$ cat src/rtl/multiplicator_pkg.sv
// Shared types for the radix-4 Booth multiplier: FSM states, Booth digit
// selects and the iteration-count helper.
package multiplicator_pkg;

   typedef enum logic [1:0] {IDLE, CALC, DONE} mult_state_e;

   typedef enum logic [2:0] {ZERO, POS1, POS2, NEG1, NEG2} booth_sel_e;

   function automatic int booth_iter(input int width);
      return width / 2 + 1;
   endfunction

endpackage

$ cat src/rtl/booth_pp_sel.sv
// Radix-4 Booth digit decode: turns a multiplier triplet into a select and
// the matching signed partial product of the extended multiplicand.
module booth_pp_sel
   import multiplicator_pkg::*;
#(
   parameter int WIDTH = 16
) (
   input  logic [2:0]       triplet,
   input  logic [WIDTH+1:0] mcand,
   output booth_sel_e       sel,
   output logic [WIDTH+2:0] pp
);

   logic [WIDTH+2:0] a1, a2;

   // mcand is already sign/zero extended by the caller, so one more sign bit
   // gives A, and a left shift gives 2A without overflow.
   assign a1 = {mcand[WIDTH+1], mcand};
   assign a2 = {mcand, 1'b0};

   always_comb begin
      sel = ZERO;
      case (triplet)
         3'b001, 3'b010: sel = POS1;
         3'b011:         sel = POS2;
         3'b100:         sel = NEG2;
         3'b101, 3'b110: sel = NEG1;
         default:        sel = ZERO;
      endcase
   end

   always_comb begin
      pp = '0;
      case (sel)
         POS1:    pp = a1;
         POS2:    pp = a2;
         NEG1:    pp = -a1;
         NEG2:    pp = -a2;
         default: pp = '0;
      endcase
   end

endmodule

$ cat src/rtl/booth_multiplicator.sv
// Iterative radix-4 Booth multiplier, two multiplier bits per cycle, with
// per-operation signed/unsigned mode and valid/ready on both sides.
module booth_multiplicator
   import multiplicator_pkg::*;
#(
   parameter int WIDTH = 16
) (
   input  logic                 clk,
   input  logic                 reset,
   input  logic                 in_valid,
   output logic                 in_ready,
   input  logic                 in_signed,
   input  logic [WIDTH-1:0]     in_a,
   input  logic [WIDTH-1:0]     in_b,
   output logic                 out_valid,
   input  logic                 out_ready,
   output logic [2*WIDTH-1:0]   out_product
);

   localparam int ITER = booth_iter(WIDTH);
   localparam int EW   = WIDTH + 2;
   localparam int PW   = WIDTH + 3;
   localparam int AW   = 2 * WIDTH + 4;
   localparam int CW   = $clog2(ITER);

   generate
      if ((WIDTH % 2) != 0 || WIDTH < 4) begin : g_bad_width
         $fatal(1, "booth_multiplicator: WIDTH must be even and >= 4");
      end
   endgenerate

   mult_state_e      state, state_nxt;
   logic [EW-1:0]    a_ext;
   logic [EW:0]      b_sh;
   logic [AW-1:0]    acc, acc_nxt, pp_ext;
   logic [CW-1:0]    cnt;
   logic             last;
   booth_sel_e       sel;
   logic [PW-1:0]    pp;

   booth_pp_sel #(.WIDTH(WIDTH)) u_pp_sel (
      .triplet (b_sh[2:0]),
      .mcand   (a_ext),
      .sel     (sel),
      .pp      (pp)
   );

   assign last    = (cnt == CW'(ITER - 1));
   assign pp_ext  = {{(AW - PW){pp[PW-1]}}, pp};
   // cnt counts digits, so the partial product weight is 4^cnt.
   assign acc_nxt = (sel == ZERO) ? acc : acc + (pp_ext << {cnt, 1'b0});

   always_ff @(posedge clk) begin
      if (reset) state <= IDLE;
      else       state <= state_nxt;
   end

   always_comb begin
      state_nxt = state;
      case (state)
         IDLE:    if (in_valid)  state_nxt = CALC;
         CALC:    if (last)      state_nxt = DONE;
         DONE:    if (out_ready) state_nxt = IDLE;
         default:                state_nxt = IDLE;
      endcase
   end

   always_comb begin
      in_ready  = (state == IDLE);
      out_valid = (state == DONE);
   end

   // The mode only matters for the extension, so it is folded into the
   // operand registers at accept and never stored separately.
   always_ff @(posedge clk) begin
      if (reset) begin
         a_ext       <= '0;
         b_sh        <= '0;
         acc         <= '0;
         cnt         <= '0;
         out_product <= '0;
      end else begin
         case (state)
            IDLE: if (in_valid) begin
               a_ext <= in_signed ? {{2{in_a[WIDTH-1]}}, in_a} : {2'b00, in_a};
               b_sh  <= in_signed ? {{2{in_b[WIDTH-1]}}, in_b, 1'b0}
                                  : {2'b00, in_b, 1'b0};
               acc   <= '0;
               cnt   <= '0;
            end
            CALC: begin
               acc  <= acc_nxt;
               cnt  <= cnt + 1'b1;
               b_sh <= b_sh >> 2;
               if (last) out_product <= acc_nxt[2*WIDTH-1:0];
            end
            default: ;
         endcase
      end
   end

endmodule

$ cat config.mk
export PLATFORM = asap7
export DESIGN_NAME = booth_multiplicator
export DESIGN_NICKNAME = d
export VERILOG_FILES = /design/src/rtl/multiplicator_pkg.sv /design/src/rtl/booth_pp_sel.sv /design/src/rtl/booth_multiplicator.sv
export SDC_FILE = /design/constraint.sdc
export NUM_CORES = 1
export LEC_CHECK = 0
export BUFFER_PORTS_ARGS = -buffer_cell BUFx4_ASAP7_75t_R
export CAP_MARGIN = 20
export CORE_ASPECT_RATIO = 1.4
export CORE_MARGIN = 2
export CORE_UTILIZATION = 47
export CORNER = TC
export CTS_CLUSTER_SIZE = 20
export DETAILED_ROUTE_END_ITERATION = 7
export PLACE_DENSITY = 0.66
export SYNTH_ARGS = -nofsm -noshare
export SYNTH_HDL_FRONTEND = slang
export SYNTH_SLANG_ARGS = --single-unit
$ cat constraint.sdc
# times in ps, capacitances in fF
create_clock -name clk -period 850 [get_ports clk]
set_input_delay 85 -clock clk [delete_from_list [all_inputs] [get_ports clk]]
set_output_delay 85 -clock clk [all_outputs]
set_load 1 [all_outputs]
==> results of run 1 <==
==> worst max-delay path, delay by kind of cell (launching register included) <==
kind                   cells  cell delay, ps
AO/OA/AOI/OAI              8             328
AND/OR/NAND/NOR            5             156
flip-flops                 1             107
buffers and inverters      2             107
==> kinds of logic (layout without fill, tap and decap cells) <==
logic type / count (synthesis) / in the layout
adders and majority gates: 19 / 19
buffers and inverters: 227 / 236
DFF: 105 / 105
AOI/OAI and AO/OA: 410 / 410
and+or+nand+nor: 467 / 467
xor gates and xnor gates: 61 / 61
==> flip-flops by register name (all words and copies together) (netlist names) <==
name / count
b_sh: 18
a_ext: 17
acc: 32
out_product: 32
cnt: 4
state: 2
==> worst paths after layout <==
path         slack (ps)               to  startpoint
max                 133  out_product[31]     b_sh[0]
min                  38         state[1]   out_ready
max reg2reg         133  out_product[31]     b_sh[0]
min reg2reg          56          acc[28]     acc[28]
==> metal layers <==
layer | vias up | part of all wire (%) | GRT usage (%)
M7 | - | 0 | 0
M4 | 88 | 7.6 | 1.32
M6 | 0 | 0 | 0
M5 | 0 | 3.8 | 2.80
M2 | 6846 | 35 | 20.3
M3 | 731 | 53 | 21.0
M1 | 4713 | - | -
==> per-stage QoR <==
stage	utilization (%)	power, mW	worst slack (ps)
floorplan	-	0.370	210
global placement	49.9	0.396	145
detailed placement	49.9	0.397	137
CTS	50.6	0.488	135
global route	50.6	0.504	111
finish	50.6	0.488	133
==> placed cells by master (no fill, tap or decap), drive strengths merged <==
cell	count
NOR2	42
OA211	56
OR2	35
AOI22	7
OR4	11
AND5	18
AOI21	22
MAJ	17
NAND3	11
BUF	97
DFFHQN	105
XOR2	13
AND4	33
AO221	40
AND3	88
NOR3	7
FA	2
AO21	81
OAI22	16
XNOR2	48
OA33	3
AO32	29
OA221	3
OA22	4
OR3	42
INV	138
NAND2	75
CKINVDC	1
AOI221	12
AO211	14
OAI21	24
OA31	9
AOI211	22
OA21	49
AO22	8
AND2	96
AO31	11
OR5	9
==> cell usage after synthesis, types with 24 or more instances <==
library cell	count	share of area, %
AND4x1	33	2.2
OAI21x1	24	1.8
OA21x2	49	3.2
AND2x2	96	5.5
OR2x2	35	2.0
INVx1	134	3.8
AO21x1	80	4.5
NOR2x1	42	2.4
OA211x2	56	4.2
OR3x1	42	2.4
AO32x1	29	2.2
AO221x1	40	3.8
NAND2x1	75	4.3
DFFHQNx1	105	20
XNOR2x2	45	4.7
BUFx2	83	3.9
AND3x1	88	5.0
==> layout make-up <==
cell class | instances | area [µm²] | share of cell area, %
tap | 156 | 4.55 | 2.80
clock buffer | 11 | 1.56 | 0.962
sequential | 105 | 30.6 | 18.9
multi-input combinational | 957 | 110 | 68.0
clock inverter | 5 | 0.671 | 0.413
timing repair buffer | 86 | 8.54 | 5.27
inverter | 134 | 5.88 | 3.62
==> where the power goes <==
group / switching [mW] / leakage (nW) / internal [mW]
combinational: 0.123 / 123 / 0.101
sequential: 0.0119 / 23.4 / 0.156
clock: 0.0562 / 2.72 / 0.0395
total: 0.191 / 149 / 0.297
==> key figures, run 1 <==
Critical path
  – CP Cell Sequence: BUFx3 -> INVx1 -> OA211x2 -> OA21x2 -> OR4x1 -> AO32x1 -> OAI21x1 -> AOI21x1 -> OA211x2 -> AND2x2 -> OA211x2 -> OR2x2 -> AO21x2 -> NAND3x1 -> AND5x2
  – CP arrival: 776 ps
  – Critical Path Most Common Cell: OA211x2
  – CP startpoint kind: flip-flop
  – Crit Path Max Fanout: 16
  – Worst path max stage delay: 107 ps
  – Reg2reg path depth: 15
  – CP required: 909 ps
  – CP Capture Type: flip-flop
  – Highest-delay cell along the critical path: DFFHQNx1
  – Setup Crit Path Kind: reg2reg

Drt
  – Detail Route Antenna Nets: 0
  – DR WL M4: approximately 300 µm
  – Drt drc: 0
  – Routed via count: between 10k and 15k
  – DR WL/cell: 2.71 µm
  – Post-Route WL: 3940 µm
  – Drt first pass iters: 4
  – Drt via density: ~8.5
  – Initial DRC Count: between 200 and 300
  – M3 wire length: 2090 µm
  – Post-route M2 wirelength: around 1400 µm

Synthesis
  – Area share of fa/ha/maj cells after synthesis: under 10%
  – Synth Register Bits: about 110
  – Simple-Gate Fraction of Synth Area: ~29%
  – Avg Inst Size Synth: around 0.12 µm²
  – XOR/XNOR share of the synthesized area: around 6.4%
  – Post-synthesis async set-or-reset flop share: 0%
  – Synth Cell Area: roughly 150 µm²
  – Main flop type after synthesis: DFFHQNx1
  – Cells after Synth: about 1.3k
  – Sequential element share of the synthesized area: just under 20%
  – Main combinational cell family by area after synthesis: compound AO/OA/AOI/OAI gates
  – Synth Warn #: 1
  – Cell variety after synth: 43
  – Syn_nets: 1328
  – Post-synthesis compound-gate area fraction: approximately a third

Placed design
  – Placed cell area: ~160 µm²
  – Dpl hpwl: around 3000 µm
  – RePlAce Congestion: 0.636
  – Number of I/O port buffers: 70
  – Placed cells: 1438

Clock network
  – Root buf cell: BUFx4
  – H-tree level count: 3
  – Sink Count: 105
  – CTS resizes: 0
  – CTS clock-pin slew for the worst setup and hold paths: around 34 ps
  – Max clock buf depth: 2
  – CTS tree: done
  – CTS Buf Count: 9
  – Setup Fix Bufs, Post-CTS: 0
  – Post-CTS Hold Buffers: 0
  – Clock Latency Late Sink: roughly 74 ps

Global routing
  – Vias in the first global route: roughly 11k
  – Largest net degree at the start of global routing: 73
  – First-pass GRT wire length: about 5900 µm
  – Overall Global Routing Usage: under 10%
  – Grt total ovfl: 0

Power and ir drop
  – Power density cells: between 3000 and 4000 nW/µm²
  – Peak supply drop: ~1000 µV
  – P_leak: 149 nW

Worst hold path
  – Hold path cells: 3
  – Hold crit path type: in2reg

STA
  – Slew @ Worst Pin: roughly 260 ps
  – Slew margin rel.: between 15 and 20%
  – Max Slew Vio Count: 0
  – Hold Slack: between 30 and 40 ps
  – # setup viols final: 0
  – RSZ-0062 raised after global routing: false
  – Maximum clock frequency: between 1000 and 1500 MHz
  – Worst Skew: around 5.9 ps
  – Total negative setup slack: 0 ps
  – Period minus WS final: slightly above 700 ps
  – Final hold viol count: 0
  – Final worst path period share: between 80% and 90%

Die
  – Io pins: 71
  – FP Rows: slightly below 80
  – Die height: 25.4 µm
  – Starting Density: ~48%
  – Die Wd: ~19 µm
  – Core box area: approximately 320 µm²
  – Die area: 491 µm²

Finish
  – Fin nets: 1332
  – Post-Layout Cell Count: between 1k and 1.5k
  – # diodes: 0
  – Final Cell Area: around 160 µm²
  – Area growth, synth to finish: 5.30%
  – Filler instances: approximately 1.8k
  – Fraction of layout cells with a size suffix above 1: between 30% and 40%

Run status
  – Status: finished clean

Run
  – Max Cap Viol: 0
No activity file was read; power rests on OpenSTA's default activity.
==> run 2: changes to the inputs <==
Settings changed: PLACE_DENSITY 0.66 to 0.69.
Clock period 850 ps to 610 ps, I/O delays scaled along.
==> key figures, run 2 (synthesis gave the netlist of run 1 again) <==
Run status
  – Status: finished, violations left (was finished clean)
  – Failing checks: setup timing

STA
  – Final hold viol count: 0 (unchanged)
  – Total negative setup slack: -44.2 ps (was 0 ps)
  – Slew margin rel.: 43.5% (was 17.6%)
  – Final worst path period share: 102% (was 84.3%)
  – Slew @ Worst Pin: 181 ps (was 264 ps)
  – RSZ-0062 raised after global routing: true (was false)
  – Final WS setup: -9.98 ps (was 133 ps)
  – Period minus WS final: 620 ps (was 717 ps)
  – Max Slew Vio Count: 0 (unchanged)
  – # setup viols final: 12 (was 0)
  – Worst Skew: 6.86 ps (was 5.90 ps)
  – Maximum clock frequency: 1610 MHz (was 1390 MHz)

Clock network
  – H-tree level count: 3 (unchanged)
  – CTS clock-pin slew for the worst setup and hold paths: 34 ps (about the same)
  – CTS Buf Count: 9 (unchanged)
  – Sink Count: 105 (unchanged)
  – Clock Latency Late Sink: 75 ps (was 74 ps)
  – Root buf cell: BUFx4 (unchanged)
  – Post-CTS Hold Buffers: 0 (unchanged)
  – Max clock buf depth: 2 (unchanged)
  – CTS tree: done (unchanged)

Critical path
  – Worst R2R End: acc[24] (was out_product[31])
  – CP startpoint kind: flip-flop (unchanged)
  – Reg2reg path depth: 16 (was 15)
  – Reg2reg start: a_ext[1] (was b_sh[0])
  – Worst reg2reg setup slack: -10 ps (was 133 ps)
  – CP arrival: 681 ps (was 776 ps)
  – CP required: 671 ps (was 909 ps)
  – Crit Path Max Fanout: 5 (was 16)
  – CP Capture Type: flip-flop (unchanged)
  – Setup Crit Path Kind: reg2reg (unchanged)

Finish
  – Area growth, synth to finish: 14.8% (was 5.30%)
  – Commonest cells after routing, fill and taps aside: 153 x BUFx3, 132 x INVx1, 103 x DFFHQNx1 (was 133 x INVx1, 104 x DFFHQNx1, 96 x AND2x2)
  – # diodes: 0 (unchanged)
  – Largest regs: acc (32), out_product (32), b_sh (18) (unchanged)
  – Fraction of layout cells with a size suffix above 1: 43.3% (was 35.8%)
  – Fin nets: 1487 (was 1332)
  – Commonest non-fill, non-tap cell in the layout: BUFx3 (was INVx1)
  – Final Cell Area: 177 µm² (was 162 µm²)

Die
  – FP Rows: 78 (unchanged)
  – Core box area: 321 µm² (unchanged)
  – Die Wd: 19.3 µm (unchanged)
  – Die area: 491 µm² (unchanged)
  – Starting Density: 48.0% (unchanged)
  – Io pins: 71 (unchanged)
  – Die height: 25.4 µm (unchanged)

Global routing
  – Overall Global Routing Usage: 9.48% (was 9.46%)
  – Grt total ovfl: 0 (unchanged)
  – First-pass GRT wire length: 6010 µm (was 5930 µm)
  – Largest net degree at the start of global routing: 47 (was 73)
  – Vias in the first global route: 11.5k (was 10.7k)

Drt
  – Post-Route WL: 3960 µm (was 3940 µm)
  – Post-route M2 wirelength: 1360 µm (was 1390 µm)
  – Initial DRC Count: 343 (was 295)
  – Detail Route Antenna Nets: 0 (unchanged)
  – M3 wire length: 2120 µm (was 2090 µm)
  – Drt via density: 8.04 (was 8.51)
  – Drt drc: 0 (unchanged)
  – DR WL/cell: 2.46 µm (was 2.71 µm)
  – Routed via count: 12.9k (was 12.4k)
  – Drt first pass iters: 4 (unchanged)
  – DR WL M4: 274 µm (was 301 µm)

Worst hold path
  – Hold_sp: out_ready (unchanged)
  – Hold crit path type: in2reg (unchanged)
  – Hold worst-path end: state[1] (unchanged)
  – Hold path cells: 3 (unchanged)

Power and ir drop
  – P_leak: 175 nW (was 149 nW)
  – Peak supply drop: 1340 µV (was 1040 µV)
  – Power density cells: 4090 nW/µm² (was 3010 nW/µm²)

Placed design
  – RePlAce Congestion: 0.649 (was 0.636)
  – Dpl hpwl: 3170 µm (was 3030 µm)
  – Placed cell area: 173 µm² (was 160 µm²)
  – Number of I/O port buffers: 70 (unchanged)

Run
  – Max Cap Viol: 0 (unchanged)
## run 2: changes by cell type in the layout (fill, tap and decap cells not counted), moves of 3 or more
cell and change:
BUFx3 +137, BUFx4f +3, BUFx6f +17, NAND2x1 -3
NAND2x2 +3
## run 2: worst max-delay path: stages (launching register included)
cell and delay, ps:
DFFHQNx1 73, BUFx6f 25, AND5x2 45, AND4x1 42, BUFx3 23, AO221x2 36
AND4x1 40, OR2x2 26, AOI221x1 36, AOI221x1 27, AND4x1 43, AND5x1 40
OA31x2 31, OR2x2 23, AOI211x1 30, XNOR2x2 37, AO32x1 23
## run 2: per-stage QoR
step | hold slack [ps] | utilization [%] | total power [mW] | std cells | setup slack, ps
6_report | 13.1 | 55.1 | 0.723 | 1609 | -9.98
5_1_grt | 7.87 | 55.1 | 0.745 | 1609 | -22.7
4_1_cts | 10.4 | 54.9 | 0.719 | 1603 | -6.75
3_5_place_dp | 57.7 | 54.1 | 0.607 | 1581 | -8.46
3_3_place_gp | 57.6 | 54.1 | 0.605 | 1581 | -4.42
2_1_floorplan | 53.7 | - | 0.516 | 1289 | -5.53
## run 2: how the worst max path moves through the flow
| stage | startpoint | endpoint | slack (ps) | cells after the start |
|---|---|---|---|---|
| 2_1_floorplan | b_sh[1] | acc[24] | -6 | 20 |
| 5_1_grt | b_sh[1] | acc[29] | -23 | 19 |
| 3_3_place_gp | b_sh[1] | acc[30] | -4 | 18 |
| 3_5_place_dp | b_sh[1] | out_product[31] | -8 | 18 |
| 4_1_cts | a_ext[1] | acc[24] | -7 | 16 |
| 6_report | a_ext[1] | acc[24] | -10 | 16 |
## run 2: routing by layer
metal	track usage, %	up-vias	part of all wire, %
M7	0.194	-	0.23
M6	0.0126	3	0.025
M5	3.66	5	4.8
M4	1.58	115	6.9
M3	21.4	711	54
M2	18.8	7076	34
M1	-	5022	-
## run 2: cell type report
cell class                      instances  area [µm²]
Clock buffer                           11        1.15
Clock inverter                          5       0.729
Fill cell                            1718         144
Inverter                              134        5.89
Multi-Input combinational cell        957         111
Sequential cell                       105        30.6
Tap cell                              156        4.55
Timing Repair Buffer                  241        23.1
## run 2: where the power goes
group	switching, mW	total, mW	internal [mW]
Combinational	0.189	0.377	0.188
Clock	0.0780	0.117	0.0387
Sequential	0.0116	0.230	0.218
Total	0.279	0.723	0.444
## run 2: what timing repair did
| item | in CTS | in global routing |
|---|---|---|
| endpoints found under the setup margin | 14 | 29 |
| resized for setup | 10 | 4 |
| pin swaps | 27 | 25 |
| gates cloned | 0 | 0 |
| setup buffers | 6 | 6 |
==> run 3: changes to the inputs <==
Settings changed: ABC_AREA set to 1.
==> key figures, run 3 <==
Global routing
  – Largest net degree at the start of global routing: 64 (was 47)
  – Grt total ovfl: 0 (unchanged)
  – Overall Global Routing Usage: 8.27% (was 9.48%)
  – First-pass GRT wire length: 5400 µm (was 6010 µm)
  – Vias in the first global route: 10.4k (was 11.5k)

Critical path
  – Highest-delay cell along the critical path: DFFHQNx2 (was DFFHQNx1)
  – Worst reg2reg setup slack: 26 ps (was -10 ps)
  – Critical path's top delay family: simple AND/OR/NAND/NOR gates (unchanged)
  – CP Buf/Inv Count: 0 (was 2)
  – Reg2reg start: a_ext[5] (was a_ext[1])
  – Setup Crit Path Kind: reg2reg (unchanged)
  – CP startpoint kind: flip-flop (unchanged)
  – Worst path max stage delay: 83 ps (was 73 ps)
  – Worst setup path end: acc[29] (was acc[24])
  – Worst R2R End: acc[29] (was acc[24])
  – Reg2reg path depth: 20 (was 16)
  – CP Cell Sequence: NAND2x2 -> NOR2x1 -> NAND2x2 -> XOR2x1 -> AOI21x1 -> AOI21x1 -> OAI21x1 -> AOI21x1 -> NOR2x1 -> NAND2x1 -> NAND2x1 -> XOR2x2 -> NOR2x2 -> NAND2x1 -> NOR2x2 -> NAND2x2 -> NOR2x2 -> NOR3x1 -> OAI21x1 -> AOI21x1 (was BUFx6f -> AND5x2 -> AND4x1 -> BUFx3 -> AO221x2 -> AND4x1 -> OR2x2 -> AOI221x1 -> AOI221x1 -> AND4x1 -> AND5x1 -> OA31x2 -> OR2x2 -> AOI211x1 -> XNOR2x2 -> AO32x1)
  – Crit Path Max Fanout: 6 (was 5)
  – CP required: 653 ps (was 671 ps)
  – CP arrival: 627 ps (was 681 ps)
  – Critical Path Source: a_ext[5] (was a_ext[1])
  – Critical Path Most Common Cell: AOI21x1 (was AND4x1)
  – Critical Path Stages: 20 (was 16)
  – CP Capture Type: flip-flop (unchanged)

STA
  – Final worst path period share: 95.8% (was 102%)
  – Final hold viol count: 0 (unchanged)
  – Slew margin rel.: 23.9% (was 43.5%)
  – Worst Skew: 4.87 ps (was 6.86 ps)
  – Hold Slack: 28.7 ps (was 13.1 ps)
  – Max Slew Vio Count: 0 (unchanged)
  – Total negative setup slack: 0 ps (was -44.2 ps)
  – Maximum clock frequency: 1710 MHz (was 1610 MHz)
  – Slew @ Worst Pin: 244 ps (was 181 ps)
  – RSZ-0062 raised after global routing: false (was true)
  – Period minus WS final: 584 ps (was 620 ps)
  – # setup viols final: 0 (was 12)

Drt
  – Initial DRC Count: 174 (was 343)
  – Post-route M2 wirelength: 1240 µm (was 1360 µm)
  – Routed via count: 11.2k (was 12.9k)
  – Detail Route Antenna Nets: 0 (unchanged)
  – Drt drc: 0 (unchanged)
  – Drt via density: 6.95 (was 8.04)
  – Drt first pass iters: 4 (unchanged)
  – DR WL M4: 160 µm (was 274 µm)
  – DR WL/cell: 2.09 µm (was 2.46 µm)
  – Post-Route WL: 3360 µm (was 3960 µm)
  – M3 wire length: 1890 µm (was 2120 µm)

Synthesis
  – Synth Warn #: 1 (unchanged)
  – Syn_nets: 1440 (was 1328)
  – Synth Register Bits: 105 (unchanged)
  – Synth Cell Area: 157 µm² (was 154 µm²)
  – Sequential element share of the synthesized area: 19.5% (was 19.9%)
  – Cell variety after synth: 41 (was 43)
  – Main flop type after synthesis: DFFHQNx1 (unchanged)
  – Count leader, synth: INVx1 (unchanged)
  – Post-synth top area cell: DFFHQNx1 (unchanged)
  – Avg Inst Size Synth: 0.112 µm² (was 0.120 µm²)
  – Cells after Synth: 1401 (was 1289)
  – Synth area leaders: DFFHQNx1 20%, AOI21x1 16%, OAI21x1 11% (was DFFHQNx1 20%, AND2x2 5.5%, AND3x1 5.0%)
  – Synth top cells by count: 220 x INVx1, 209 x AOI21x1, 146 x OAI21x1 (was 134 x INVx1, 105 x DFFHQNx1, 96 x AND2x2)
  – Post-synthesis async set-or-reset flop share: 0% (unchanged)
  – Post-synth top area share: 19.5% (was 19.9%)

Placed design
  – Dpl hpwl: 2850 µm (was 3170 µm)
  – RePlAce Congestion: 0.587 (was 0.649)
  – Number of I/O port buffers: 70 (unchanged)

Die
  – Core box area: 328 µm² (was 321 µm²)
  – Starting Density: 47.8% (was 48.0%)
  – Die Wd: 19.4 µm (was 19.3 µm)
  – Die area: 498 µm² (was 491 µm²)
  – Die height: 25.6 µm (was 25.4 µm)
  – FP Rows: 79 (was 78)
  – Io pins: 71 (unchanged)

Finish
  – Area growth, synth to finish: 7.31% (was 14.8%)
  – Largest regs: acc (32), out_product (32), b_sh (18) (unchanged)
  – Multi-input logic area: 110 µm² (was 111 µm²)
  – Util after Layout: 51.3% (was 55.1%)
  – Commonest cells after routing, fill and taps aside: 219 x INVx1, 209 x AOI21x1, 146 x OAI21x1 (was 153 x BUFx3, 132 x INVx1, 103 x DFFHQNx1)
  – Fraction of layout cells with a size suffix above 1: 25.3% (was 43.3%)
  – Filler instances: 1766 (was 1718)
  – Fin nets: 1483 (was 1487)
  – Commonest non-fill, non-tap cell in the layout: INVx1 (was BUFx3)
  – # diodes: 0 (unchanged)
  – Sequential cell area: 30.6 µm² (unchanged)

Clock network
  – Sink Count: 105 (unchanged)
  – Root buf cell: BUFx8 (was BUFx4)
  – CTS clock-pin slew for the worst setup and hold paths: 21 ps (was 34 ps)
  – H-tree level count: 3 (unchanged)
  – Max clock buf depth: 2 (unchanged)
  – CTS Buf Count: 9 (unchanged)
  – CTS tree: done (unchanged)
  – Clock Latency Late Sink: 59 ps (was 75 ps)

Run
  – Max Cap Viol: 0 (unchanged)

Power and ir drop
  – Part of the power in registers: 38.6% (was 31.7%)
  – Gate power share: 33.9% (was 52.1%)
  – Peak supply drop: 1700 µV (was 1340 µV)
  – Clock power frac: 27.5% (was 16.1%)
  – Power density cells: 3420 nW/µm² (was 4090 nW/µm²)
  – P_leak: 161 nW (was 175 nW)
  – Int Pwr: 0.363 mW (was 0.444 mW)
  – NetSw: 0.212 mW (was 0.279 mW)
  – Net Sw Frac: 36.9% (was 38.5%)

Run status
  – Status: finished clean (was finished, violations left)

Worst hold path
  – Hold crit path type: in2reg (unchanged)
## run 3: changes by cell type after synthesis, moves of 33 or more
cell | before | now
OA211x2 | 56 | 5
NAND2x1 | 75 | 135
OAI21x1 | 24 | 146
NOR2x1 | 42 | 118
OR2x2 | 35 | 2
AND3x1 | 88 | 17
AOI21x1 | 22 | 209
OR3x1 | 42 | 0
BUFx2 | 83 | 38
INVx1 | 134 | 220
XNOR2x2 | 45 | 5
AND2x2 | 96 | 61
## run 3: through the flow
step	total power, mW	instance area, µm²	setup slack (ps)	cells
2_1_floorplan	0.403	157	45.4	1401
3_3_place_gp	0.425	165	25.5	1587
3_5_place_dp	0.426	165	21.6	1587
4_1_cts	0.578	168	16.8	1603
5_1_grt	0.593	168	2.10	1607
6_report	0.576	168	25.6	1607
## run 3: layer usage
layer  track usage (%)  up-vias  part of all wire, %
M6                   0        0                    0
M5                1.50        0                  1.8
M2                17.0     6193                   37
M3                19.4      329                   56
M7                   0        -                    0
M4                1.48       33                  4.8
M1                   -     4612                    -
## run 3: final cells by class
cell class              instances  area share [%]
clock buffers                  12            1.33
repair buffers                 96            5.59
well taps                     158            2.74
clock inverters                 4           0.398
inverters                     239            6.43
multi-input cells             993            65.3
flip-flops and latches        105            18.2
## run 3: power groups by stage
| stage | registers, mW | clock network [mW] | logic (mW) |
|---|---|---|---|
| after floorplan | 0.228 | 0 | 0.175 |
| after global placement | 0.231 | 0 | 0.194 |
| after detailed placement | 0.231 | 0 | 0.195 |
| after CTS | 0.222 | 0.161 | 0.195 |
| after global routing | 0.223 | 0.166 | 0.205 |
| final | 0.222 | 0.158 | 0.195 |
## run 3: worst register-to-register path, stage delays in order (launching register included)
cell,delay [ps]
DFFHQNx2,83
NAND2x2,26
NOR2x1,31
NAND2x2,28
XOR2x1,31
AOI21x1,18
AOI21x1,21
OAI21x1,22
AOI21x1,27
NOR2x1,22
NAND2x1,24
NAND2x1,24
XOR2x2,48
NOR2x2,20
NAND2x1,30
NOR2x2,26
NAND2x2,18
NOR2x2,17
NOR3x1,23
OAI21x1,15
AOI21x1,16
## run 3: worst min-delay path by stage
stage,startpoint,endpoint,slack [ps],depth (start not counted)
after floorplan,b_sh[15],b_sh[15],59,1
after global placement,b_sh[15],b_sh[15],61,1
after detailed placement,b_sh[15],b_sh[15],64,1
after CTS,in_a[0],a_ext[0],29,2
after global routing,in_a[5],a_ext[5],25,2
final,in_a[5],a_ext[5],29,2
## run 3: timing repair
item,4_1_cts,5_1_grt
setup buffers,0,4
gates resized for setup,0,3
setup endpoints to repair,0,23
hold buffers,0,0
## run 3: logic make-up after synthesis
kind of cell | Yosys count | synth area share, %
XOR/XNOR | 49 | 5.04
flip-flops | 105 | 19.5
AO/OA/AOI/OAI | 510 | 36.7
adder cells (fa/ha/maj) | 3 | 0.344
AND/OR/NAND/NOR | 431 | 28.0
buffers and inverters | 303 | 10.4
